<file path="config.mk">
export PLATFORM = asap7
export DESIGN_NAME = q2_sequencer
export DESIGN_NICKNAME = d
export VERILOG_FILES = /design/src/rtl/q2_sequencer.sv
export SDC_FILE = /design/constraint.sdc
export NUM_CORES = 1
export LEC_CHECK = 0
export ABC_AREA = 1
export BUFFER_PORTS_ARGS = -buffer_cell BUFx2_ASAP7_75t_R
export CELL_PAD_IN_SITES_DETAIL_PLACEMENT = 1
export CELL_PAD_IN_SITES_GLOBAL_PLACEMENT = 1
export CORE_MARGIN = 1
export CORE_UTILIZATION = 48
export CORNER = BC
export CTS_BUF_LIST = BUFx4_ASAP7_75t_R
export DETAILED_ROUTE_END_ITERATION = 16
export PLACE_DENSITY_LB_ADDON = 0.1
export SKIP_CTS_REPAIR_TIMING = 1
export SLEW_MARGIN = 20
export SYNTH_ARGS = -nofsm -noshare
export SYNTH_HDL_FRONTEND = slang
export SYNTH_SLANG_ARGS = --single-unit
</file>
<file path="constraint.sdc">
# times in ps, capacitances in fF
create_clock -name clk -period 325 [get_ports clk]
set_input_delay 65 -clock clk [delete_from_list [all_inputs] [get_ports clk]]
set_output_delay 65 -clock clk [all_outputs]
set_load 0.5 [all_outputs]
</file>
<file path="src/rtl/q2_sequencer.sv">
// Q2 CPU major-state sequencer: fetch/load/deref/exec/ALU steps,
// two-phase write strobe and front-panel run/stop/step control.
module q2_sequencer #(
  parameter bit START_RUN = 1'b0
) (
  input  logic clk,
  input  logic rst_n,
  input  logic run_sw,
  input  logic stop_sw,
  input  logic step_sw,
  input  logic op1,
  input  logic op2,
  input  logic op5,
  input  logic halt,
  output logic s0,
  output logic s1,
  output logic s2,
  output logic s3,
  output logic ws,
  output logic running,
  output logic idle
);

  typedef enum logic {
    PH_A = 1'b0,
    PH_B = 1'b1
  } phase_t;

  phase_t     phase_q, phase_d;
  logic [3:0] s_q, s_d;
  logic       running_q, running_d;
  logic       stepping_q, stepping_d;
  logic [2:0] run_sync_q, run_sync_d;
  logic [2:0] step_sync_q, step_sync_d;
  logic [1:0] stop_sync_q, stop_sync_d;

  logic       run_pulse;
  logic       step_pulse;
  logic       stop_s;
  logic       idle_w;
  logic       exec_halt;
  logic [3:0] s_next;

  assign run_pulse  = run_sync_q[1] & ~run_sync_q[2];
  assign step_pulse = step_sync_q[1] & ~step_sync_q[2];
  assign stop_s     = stop_sync_q[1];

  assign idle_w = (s_q == 4'd0) && (phase_q == PH_A)
                  && !running_q && !stepping_q;

  assign exec_halt = (s_q == 4'd3) && halt;

  always_comb begin
    s_next = s_q + 4'd1;
    case (s_q)
      4'd0:    s_next = op2 ? 4'd1 : (op1 ? 4'd2 : 4'd3);
      4'd1:    s_next = op1 ? 4'd2 : 4'd3;
      4'd2:    s_next = 4'd3;
      4'd3:    s_next = (op5 || halt) ? 4'd0 : 4'd4;
      4'd15:   s_next = 4'd0;
      default: s_next = s_q + 4'd1;
    endcase
  end

  always_comb begin
    run_sync_d  = {run_sync_q[1:0], run_sw};
    step_sync_d = {step_sync_q[1:0], step_sw};
    stop_sync_d = {stop_sync_q[0], stop_sw};
    phase_d     = phase_q;
    s_d         = s_q;
    running_d   = running_q;
    stepping_d  = stepping_q;

    if (run_pulse && !stop_s && !running_q)
      running_d = 1'b1;
    else if (step_pulse && idle_w)
      stepping_d = 1'b1;

    if (phase_q == PH_B) begin
      phase_d = PH_A;
      s_d     = s_next;
      if (s_next == 4'd0) begin
        stepping_d = 1'b0;
        if (stop_s) running_d = 1'b0;
      end
      if (exec_halt) begin
        running_d  = 1'b0;
        stepping_d = 1'b0;
      end
    end else if (s_q != 4'd0 || running_q || stepping_q) begin
      // parked fetch phase A holds until a flag is set
      phase_d = PH_B;
    end
  end

  always_ff @(posedge clk or negedge rst_n) begin
    if (!rst_n) begin
      phase_q     <= START_RUN ? PH_A : PH_A;
      s_q         <= 4'd0;
      running_q   <= START_RUN;
      stepping_q  <= 1'b0;
      run_sync_q  <= 3'd0;
      step_sync_q <= 3'd0;
      stop_sync_q <= 2'd0;
    end else begin
      phase_q     <= phase_d;
      s_q         <= s_d;
      running_q   <= running_d;
      stepping_q  <= stepping_d;
      run_sync_q  <= run_sync_d;
      step_sync_q <= step_sync_d;
      stop_sync_q <= stop_sync_d;
    end
  end

  assign s0      = s_q[0];
  assign s1      = s_q[1];
  assign s2      = s_q[2];
  assign s3      = s_q[3];
  assign ws      = (phase_q == PH_B);
  assign running = running_q;
  assign idle    = idle_w;

endmodule

</file>
# Word-level counts from Yosys, hierarchy flattened
# Index checks and enable logic that the tools add are counted.
# word_totals
register_bits,15
in_bits,9
out_inout_bits,7
word_cells,49
# classes
addsub,1
eq_ne,4
n_mux,16
bitwise,5
reduce_logical,16
# op_table
cell,count
one-hot mux 4 bit (5 select lines),1
two-way mux 1 bit,13
equality test 4 x 2 -> 1 bit (second input constant),2
zero test 4 bit,2
logical AND 1 bit,7
adder 4 x 1 -> 4 bit (second input constant),1
equality test 4 x 1 -> 1 bit (second input constant),1
equality test 4 bit (second input constant),1
two-way mux 4 bit,1
nonzero test 4 bit,1
zero test 1 bit,3
logical OR 1 bit,3
two-way mux 3 bit,1
inverter 1 bit,3
bitwise AND 1 bit,2

# Logic depth before layout (Yosys ltp)
# Gate-level depths: netlist (run 1).
# logic_depth
ltp_word,10
ltp_mapped,6
mapped_depth_nobuf,5

# Worst setup path after synthesis (run 1)
# Ideal clock, no wire load.
# synth_path
kind,flip-flop to output port
from,reg s_q[1]
to,out idle
arrival_time_ps,112.8
t_required_ps,260.0
slack_ps,147.2
path_stages_with_launch,4
n_path_buf,0
cell_sequence,DFFASRHQNx1 > NAND2x1 > NOR3x1 > AND2x2
# synth_between
elab_chain_len,4
# synth_rtl
item,line_no,source
"start, declared",30,"logic [3:0] s_q, s_d;"
"start signal, assigned",99,s_q <= 4'd0;
"start signal, assigned",107,s_q <= s_d;
zero test 4 bit,48,assign idle_w = (s_q == 4'd0) && (phase_q == PH_A)
logical AND 1 bit,48,
logical AND 1 bit (2 in a row),49,&& !running_q && !stepping_q;
"end, declared",21,output logic idle
# Every way passes these cells.

# Worst setup path in the final report (run 1)
# layout_path
from,reg s_q[2]
to,out idle
# The elaborated chain is that of the path after synthesis.

==> results.toml, run 1 <==
[placement]
dp_hpwl_um = 174
port_buffers = 15
place_congestion = 0.5120
placed_cells = 127

[power_and_ir_drop]
switching_share = 0.4117
power_density_nw_per_um2 = 20840
p_comb_frac = 0.421
internal_power_uw = 162.3
pwr-share-seq = 0.412
p_leak_uw = 0.005649
p_switching_uw = 113.6
p_clk_frac = 0.167
peakVddDrop_mv = 4.993

[yosys]
synth.avg_cell_area_um2 = 0.1549
ys_seq_area_frac = 0.5478
yosysUniqueCellTypes = 21
synth.cell_area_um2 = 10.38
syn-instance-count = 67
ys_warn_count = 1
ys_seq_elements = 15

[sta]
finalHoldViolCount = 0
rsz0062_at_grt = "false"
slew_headroom = 0.7770
setup_viol = 0
fin_skew_ps = 2.223
fin_setup_tns_ps = 0
post-route-period-util = 0.7428
hold-worst-slack_ps = 25.04
worst-slew-pin-transition_ps = 71.35
period_minus_slack_ps = 241.4
timing.fmax_mhz = 4143
drv_slew = 0

[detailed_routing]
wl_per_cell_um = 1.603
drc = 0
routed_wl_um = 210
first_pass_iters = 2
ant_nets = 0
viasPerCell = 5.198
drt_iter0_markers = 5
vias = 681

[final_layout]
drive_above_1_share = 0.2929
final_cells = 131
n_fill_cell = 166
n_antenna_cell = 0
final_util = 0.6676
area_delta_synth_final_pct = 27.53
nets = 109
layout_common_cells = "BUFx2, DFFASRHQNx1, TIEHIx1, INVx1, NAND2x1"

[setup_path]
cp-start-kind = "register"
crit_path_top_delay_cell = "DFFASRHQNx1"
crit_type = "register to output port"
worstPathCellList = "NAND2x1 -> NOR3x1 -> AND2x2 -> BUFx2"
cp_slowest_stage_delay_ps = 56
cp_data_required_time_ps = 260
cp_max_fo = 5
arrival_ps = 176
critPathCaptureType = "output port"

[die]
start_util = 0.5235
num_io_pins = 16
die_h_um = 6.650
die-area_um2 = 44.22
core_region_area_um2 = 19.83
die_w_um = 6.650
rows = 16

[worst_hold_path]
min_path_type = "input port to register"

[cts]
htreeDepth = 1
clock_latency_ps = 38
cts_made_buffers = 3
cts.clk_slew.worst_paths_ps = 15
clock_tree.buffer_depth = 2
cts_root_buf = "BUFx4"
cts.sinks = 15
tritoncts = "done"

[run]
drv_cap = 0

[global_routing]
grt_start_max_net_pins = 16
track_usage = 0.06867
grt_overflow = 0
grt_pass1_vias = 715
grt_pass1_wl_um = 347

[status]
status = "completed"
[kinds of logic (layout without fill, tap and decap cells)]
| family | Yosys count | after routing | share of synthesized area |
|---|---|---|---|
| AOI/OAI and AO/OA | 12 | 12 | 0.1320 |
| xor gates and xnor gates | 1 | 1 | 0.01545 |
| buffers and inverters | 17 | 35 | 0.09270 |
| DFF | 15 | 15 | 0.5478 |
| other | 1 | 15 | 0.004213 |
| and+or+nand+nor | 21 | 21 | 0.2079 |
[worst max-delay path, delay by kind of cell (launching register included)]
kind,cells,cell delay [ps]
buffers and inverters,1,13
DFF,1,56
and+or+nand+nor,3,69
[power groups by stage]
stage | combinational [uW] | sequential [uW] | clock (uW)
2_1_floorplan | 98.9 | 106 | 0
3_3_place_gp | 111 | 114 | 0
3_5_place_dp | 116 | 115 | 0
4_1_cts | 116 | 114 | 46.9
5_1_grt | 121 | 115 | 49.9
6_report | 116 | 114 | 46.2
[area by class of cell]
| cell class | instances | area [um2] | share of cell area |
|---|---|---|---|
| Inverter | 16 | 0.8165 | 0.06167 |
| Tie cell | 15 | 0.6561 | 0.04956 |
| Clock inverter | 1 | 0.05832 | 0.004405 |
| Clock buffer | 3 | 0.3062 | 0.02313 |
| Sequential cell | 15 | 5.686 | 0.4295 |
| Multi-Input combinational cell | 34 | 3.689 | 0.2786 |
| Timing Repair Buffer | 15 | 1.094 | 0.08260 |
| Tap cell | 32 | 0.9331 | 0.07048 |
[synthesized netlist by cell type]
| library cell | n | share of area |
|---|---|---|
| NAND3x1 | 1 | 0.015 |
| OA21x2 | 2 | 0.020 |
| OAI21x1 | 2 | 0.022 |
| INVx8 | 1 | 0.014 |
| NAND2x2 | 1 | 0.014 |
| XNOR2x2 | 1 | 0.015 |
| NOR2x1 | 5 | 0.042 |
| AND2x4 | 1 | 0.014 |
| BUFx6f | 1 | 0.014 |
| NOR3x1 | 1 | 0.015 |
| AND2x2 | 2 | 0.017 |
| AO21x1 | 2 | 0.017 |
| TIEHIx1 | 1 | 0.0042 |
| AOI211x1 | 1 | 0.017 |
| NOR2x2 | 1 | 0.014 |
| AOI21x1 | 5 | 0.056 |
| NAND2x1 | 7 | 0.059 |
| INVx1 | 14 | 0.059 |
| DFFASRHQNx1 | 15 | 0.55 |
| AND3x1 | 2 | 0.017 |
| INVx2 | 1 | 0.0056 |
[sequential cells by signal (all words and copies together), names as in the netlist]
| name | cells |
|---|---|
| s_q | 4 |
| run_sync_q | 3 |
| step_sync_q | 3 |
| stop_sync_q | 2 |
| running | 1 |
| stepping_q | 1 |
| ws | 1 |
[per-stage QoR]
stage / cell area, um2 / setup slack, ps / power (uW)
2_1_floorplan: 10.99 / 147.2 / 204.5
4_1_cts: 13.24 / 84.89 / 276.7
3_3_place_gp: 12.87 / 129.9 / 224.3
3_5_place_dp: 12.87 / 126.6 / 230.9
6_report: 13.24 / 83.60 / 275.9
5_1_grt: 13.24 / 77.50 / 286.4
[path summary, 6_finish.rpt]
kind	start	cells after the start	slack [ps]	end
max	s_q[2]	4	84	idle
min	step_sw	1	25	step_sync_q[0]
max reg2reg	s_q[1]	5	177	stepping_q
min reg2reg	run_sync_q[0]	1	32	run_sync_q[1]
max in group asynchronous	rst_n	1	282	s_q[3]
min in group asynchronous	rst_n	1	31	ws
[per-layer routing]
metal  up-vias  routed length (um)  GRT usage
M1         248                   -          -
M2         370                  60     0.1211
M3          51                 116     0.1508
M4          12                  21    0.02621
M5           0                  12    0.03777
M6           0                   0          0
M7           -                   0          0
No activity file was read; power rests on OpenSTA's default activity.
==> inputs of run 2 (changes only) <==
--- a/config.mk
+++ b/config.mk
@@ -5,12 +5,12 @@
 export SDC_FILE = /design/constraint.sdc
 export NUM_CORES = 1
 export LEC_CHECK = 0
-export ABC_AREA = 1
+export ABC_AREA = 0
 export BUFFER_PORTS_ARGS = -buffer_cell BUFx2_ASAP7_75t_R
 export CELL_PAD_IN_SITES_DETAIL_PLACEMENT = 1
 export CELL_PAD_IN_SITES_GLOBAL_PLACEMENT = 1
 export CORE_MARGIN = 1
-export CORE_UTILIZATION = 48
+export CORE_UTILIZATION = 45
 export CORNER = BC
 export CTS_BUF_LIST = BUFx4_ASAP7_75t_R
 export DETAILED_ROUTE_END_ITERATION = 16
==> constraint.sdc (replaced) <==
# times in ps, capacitances in fF
create_clock -name clk -period 240 [get_ports clk]
set_input_delay 48 -clock clk [delete_from_list [all_inputs] [get_ports clk]]
set_output_delay 48 -clock clk [all_outputs]
set_load 0.5 [all_outputs]
==> results.toml, run 2 <==
[setup_path]
crit_type = "register to output port"
cp_max_fo = 6
cp_slowest_stage_delay_ps = 60
critPathTopFamily = "simple AND/OR/NAND/NOR gates"
critPathCaptureType = "output port"
cp-start-kind = "register"
arrival_ps = 173
path_buf_inv = 1
cp_data_required_time_ps = 192
worstPathCellList = "AND3x2 -> AND5x2 -> BUFx2"
crit_path_top_delay_cell = "DFFASRHQNx1"
critPathLaunch = "s_q[3]"
r2r-start = "s_q[0]"

[cts]
cts.clk_slew.worst_paths_ps = 15
tritoncts = "done"
cts.sinks = 15
cts_root_buf = "BUFx4"
cts_made_buffers = 3
htreeDepth = 1
clock_latency_ps = 38
clock_tree.buffer_depth = 2

[power_and_ir_drop]
p_switching_uw = 136.1
power_density_nw_per_um2 = 28350
internal_power_uw = 228.9
peakVddDrop_mv = 10.15
p_clk_frac = 0.182
pwr-share-seq = 0.433
p_comb_frac = 0.385
switching_share = 0.3729
p_leak_uw = 0.005241

[yosys]
synth-xor-area-share = 0.01574
ys_warn_count = 1
post-synth-top-area-fraction = 0.5579
synth-main-ff-cell = "DFFASRHQNx1"
synth.cell_area_um2 = 10.19
netlist_top_cells_count = "INVx1, DFFASRHQNx1, AOI21x1, NOR2x1, OA21x2"
synthAdderAreaFrac = 0
synth.avg_cell_area_um2 = 0.1592
syn-instance-count = 64
netlist_top_cells_area = "DFFASRHQNx1, INVx1, AOI21x1, OA21x2, AND5x2"
synthSimpleGateAreaFrac = 0.1745
ys_seq_elements = 15
synth.most_common_cell = "INVx1"
yosysUniqueCellTypes = 24
synth_compound_area_frac = 0.1302
yosysTopAreaCell = "DFFASRHQNx1"
ys_seq_area_frac = 0.5579
synthArstFlopShare = 1.000
synth_comb_area_leader = "simple AND/OR/NAND/NOR gates"

[sta]
fin_setup_tns_ps = 0
setup_viol = 0
worst-slew-pin-transition_ps = 53.54
fin_skew_ps = 1.562
post-route-period-util = 0.9219
drv_slew = 0
period_minus_slack_ps = 221.3
layout_setup_ws_ps = 18.74
rsz0062_at_grt = "false"
slew_headroom = 0.8327
timing.fmax_mhz = 4520
finalHoldViolCount = 0

[final_layout]
n_antenna_cell = 0
final_common_cell = "INVx1"
layout_common_cells = "INVx1, BUFx2, DFFASRHQNx1, TIEHIx1"
fin_area_um2 = 12.87
area_delta_synth_final_pct = 26.33
n_fill_cell = 165
top_register = "s_q"
nets = 104
largest_register_ffs = 4
drive_above_1_share = 0.3085
top_regs = "s_q x4, run_sync_q x3, step_sync_q x3"

[placement]
pre_cts_ws_ps = 60.03
placed_area_um2 = 12.48
port_buffers = 15
place_congestion = 0.4867
dp_hpwl_um = 125

[detailed_routing]
drt_iter0_markers = 6
viasPerCell = 4.898
routed_wl_um = 151
wl_per_cell_um = 1.180
ant_nets = 0
first_pass_iters = 2
drc = 0
vias = 627

[die]
num_io_pins = 16
die_h_um = 6.758
start_util = 0.4726
die-area_um2 = 45.67
core_region_area_um2 = 21.56
die_w_um = 6.758
rows = 17

[global_routing]
grt_pass1_wl_um = 268
grt_start_max_net_pins = 16
grt_pass1_vias = 644
grt_overflow = 0
track_usage = 0.04954

[worst_hold_path]
hold_start = "stop_sw"
min_path_type = "input port to register"

[run]
drv_cap = 0

[status]
status = "completed"
[run 2: cell count changes after synthesis, moves of 2 or more]
cell     before  now
AOI21x1       5    3
INVx1        14   16
NAND2x1       7    2
NOR2x1        5    3
OR3x1         0    2
OR4x1         0    2
[run 2: power by group through the flow]
stage	clock network (uW)	logic, uW	registers, uW
detailed placement	0	141	161
CTS	68.1	142	159
global placement	0	140	160
global route	71.5	149	161
floorplan	0	148	139
finish	66.6	140	158
[run 2: worst paths after layout]
check,to,slack [ps],depth (start not counted)
max in group asynchronous,s_q[0],217,1
worst max-delay path,idle,19,3
worst min register to register,run_sync_q[1],32,1
min in group asynchronous,run_sync_q[0],14,1
worst max register to register,s_q[3],86,3
worst min-delay path,stop_sync_q[0],8,1
[run 2: layout make-up]
| type | count | area [um2] | area share |
|---|---|---|---|
| repair buffers | 16 | 1.181 | 0.09173 |
| multi-input cells | 28 | 3.266 | 0.2537 |
| clock inverters | 1 | 0.08748 | 0.006795 |
| inverters | 16 | 0.6998 | 0.05436 |
| flip-flops and latches | 15 | 5.686 | 0.4417 |
| well taps | 34 | 0.9914 | 0.07701 |
| tie cells | 15 | 0.6561 | 0.05096 |
| clock buffers | 3 | 0.3062 | 0.02378 |
[run 2: metrics by stage]
| stage | util | instances | hold WS, ps | total power, uW |
|---|---|---|---|---|
| 4_1_cts | 0.5970 | 128 | 7.225 | 369.3 |
| 5_1_grt | 0.5970 | 128 | 5.572 | 381.1 |
| 3_5_place_dp | 0.5788 | 124 | 31.68 | 302.6 |
| 2_1_floorplan | - | 78 | 30.83 | 287.6 |
| 3_3_place_gp | 0.5788 | 124 | 30.90 | 300.0 |
| 6_report | 0.5970 | 128 | 7.724 | 365.0 |
[run 2: worst reg2reg max path, stage by stage (launching register included)]
cell and delay [ps]:
DFFASRHQNx1 62, OR3x1 44, NOR2x1 14, XNOR2x2 23
[run 2: kinds of logic after synthesis]
kind of cell,Yosys count
simple gates,16
compound gates,11
xor+xnor,1
other cells,1
buf+inv,20
flops,15
[run 2: metal layers]
metal	part of all wire	up-vias	global-route usage	wire [um]
M7	0	-	0	0
M5	0.053	0	0.03054	8
M3	0.49	35	0.09670	74
M4	0.11	11	0.02599	16
M2	0.34	338	0.09204	52
M6	0	0	0	0
M1	-	243	-	-
==> inputs of run 3 (changes only) <==
--- a/config.mk
+++ b/config.mk
@@ -10,9 +10,9 @@
 export CELL_PAD_IN_SITES_DETAIL_PLACEMENT = 1
 export CELL_PAD_IN_SITES_GLOBAL_PLACEMENT = 1
 export CORE_MARGIN = 1
-export CORE_UTILIZATION = 45
+export CORE_UTILIZATION = 43
 export CORNER = BC
-export CTS_BUF_LIST = BUFx4_ASAP7_75t_R
+export CTS_BUF_LIST = BUFx16f_ASAP7_75t_R
 export DETAILED_ROUTE_END_ITERATION = 16
 export PLACE_DENSITY_LB_ADDON = 0.1
 export SKIP_CTS_REPAIR_TIMING = 1
==> results.toml, run 3 (synthesis gave the netlist of run 2 again) <==
[detailed_routing]
ant_nets = 0
drc = 0
m4WireLength_um = 11
routed_wl_um = 158
wl_m2_um = 56
dr_wl_m3_um = 83
wl_per_cell_um = 1.234
vias = 614
viasPerCell = 4.797
first_pass_iters = 2
drt_iter0_markers = 10

[global_routing]
track_usage = 0.04628
grt_pass1_vias = 693
grt_start_max_net_pins = 16
grt_pass1_wl_um = 286
grt_overflow = 0

[die]
num_io_pins = 16
die-area_um2 = 47.17
die_w_um = 6.868
rows = 17
core_region_area_um2 = 22.06
die_h_um = 6.868
start_util = 0.4620

[setup_path]
critPathCaptureType = "output port"
crit_path_top_delay_cell = "DFFASRHQNx1"
cp_data_required_time_ps = 192
cp_slowest_stage_delay_ps = 57
worstPathCellList = "AND3x2 -> AND5x2 -> BUFx2"
cp-start-kind = "register"
crit_type = "register to output port"
cp_max_fo = 6
arrival_ps = 162

[sta]
timing.fmax_mhz = 4772
hold-worst-slack_ps = 19.07
fin_setup_tns_ps = 0
rsz0062_at_grt = "false"
setup_viol = 0
post-route-period-util = 0.8731
fin_skew_ps = 1.553
layout_setup_ws_ps = 30.45
worst-slew-pin-transition_ps = 54.55
period_minus_slack_ps = 209.6
drv_slew = 0
finalHoldViolCount = 0
slew_headroom = 0.8295

[cts]
cts.sinks = 15
htreeDepth = 1
tritoncts = "done"
clock_tree.buffer_depth = 2
cts_made_buffers = 3
cts.clk_slew.worst_paths_ps = 8
clock_latency_ps = 28
cts_root_buf = "BUFx16f"

[placement]
dp_hpwl_um = 124.9
port_buffers = 15
place_congestion = 0.4861
placed_cells = 124
pre_cts_ws_ps = 60.62

[power_and_ir_drop]
power_density_nw_per_um2 = 34100
p_leak_uw = 0.005991
pwr-share-seq = 0.346
peakVddDrop_mv = 12.75
p_clk_frac = 0.349
p_comb_frac = 0.305
switching_share = 0.3200
p_switching_uw = 147.7
internal_power_uw = 313.7

[status]
status = "completed"

[final_layout]
multi_input_area_um2 = 3.266
largest_register_ffs = 4
top_register = "s_q"
nets = 104
area_delta_synth_final_pct = 32.77
final_cells = 128
seq_area_um2 = 5.686
n_antenna_cell = 0
drive_above_1_share = 0.3085
final_util = 0.6134
layout_common_cells = "INVx1, BUFx2, DFFASRHQNx1, TIEHIx1"
final_common_cell = "INVx1"
n_fill_cell = 173
top_regs = "s_q x4, run_sync_q x3, step_sync_q x3"

[run]
drv_cap = 0

[worst_hold_path]
min_path_type = "input port to register"
run 3: through the flow:
step	power, uW	cell area [um2]
3_5_place_dp	302.8	12.48
2_1_floorplan	287.6	10.80
4_1_cts	465.3	13.53
3_3_place_gp	300.1	12.48
6_report	461.4	13.53
5_1_grt	476.3	13.53
run 3: layout make-up:
| cell class | count | area share |
|---|---|---|
| tie cells | 15 | 0.04849 |
| multi-input cells | 28 | 0.2414 |
| repair buffers | 16 | 0.08728 |
| flip-flops and latches | 15 | 0.4203 |
| inverters | 16 | 0.05172 |
| clock buffers | 3 | 0.07112 |
| well taps | 34 | 0.07328 |
| clock inverters | 1 | 0.006466 |
run 3: worst max-delay path: cells and delay by family, from the launching register on:
family | cells | cell delay, ps
DFF | 1 | 57
buffers and inverters | 1 | 14
and+or+nand+nor | 2 | 61
run 3: final timing paths:
path	slack, ps	start	depth (start not counted)	endpoint
setup reg to reg	88	s_q[0]	3	s_q[3]
setup / recovery	30	s_q[3]	3	idle
hold reg to reg	31	step_sync_q[0]	1	step_sync_q[1]
max in group asynchronous	204	rst_n	1	stepping_q
hold / removal	19	stop_sw	1	stop_sync_q[0]
min in group asynchronous	24	rst_n	1	step_sync_q[0]
run 3: routing by layer:
layer / share of wire / vias to the layer above / global-route usage
M4: 0.070 / 9 / 0.02316
M6: 0 / 0 / 0
M7: 0 / - / 0
M1: - / 243 / -
M5: 0.044 / 0 / 0.02014
M2: 0.35 / 329 / 0.08668
M3: 0.53 / 33 / 0.09627
run 3: power groups by stage:
stage	registers (uW)	clock network [uW]	logic (uW)
finish	160	161	141
global route	162	165	149
CTS	160	163	142
detailed placement	161	0	141
global placement	160	0	140
floorplan	139	0	148
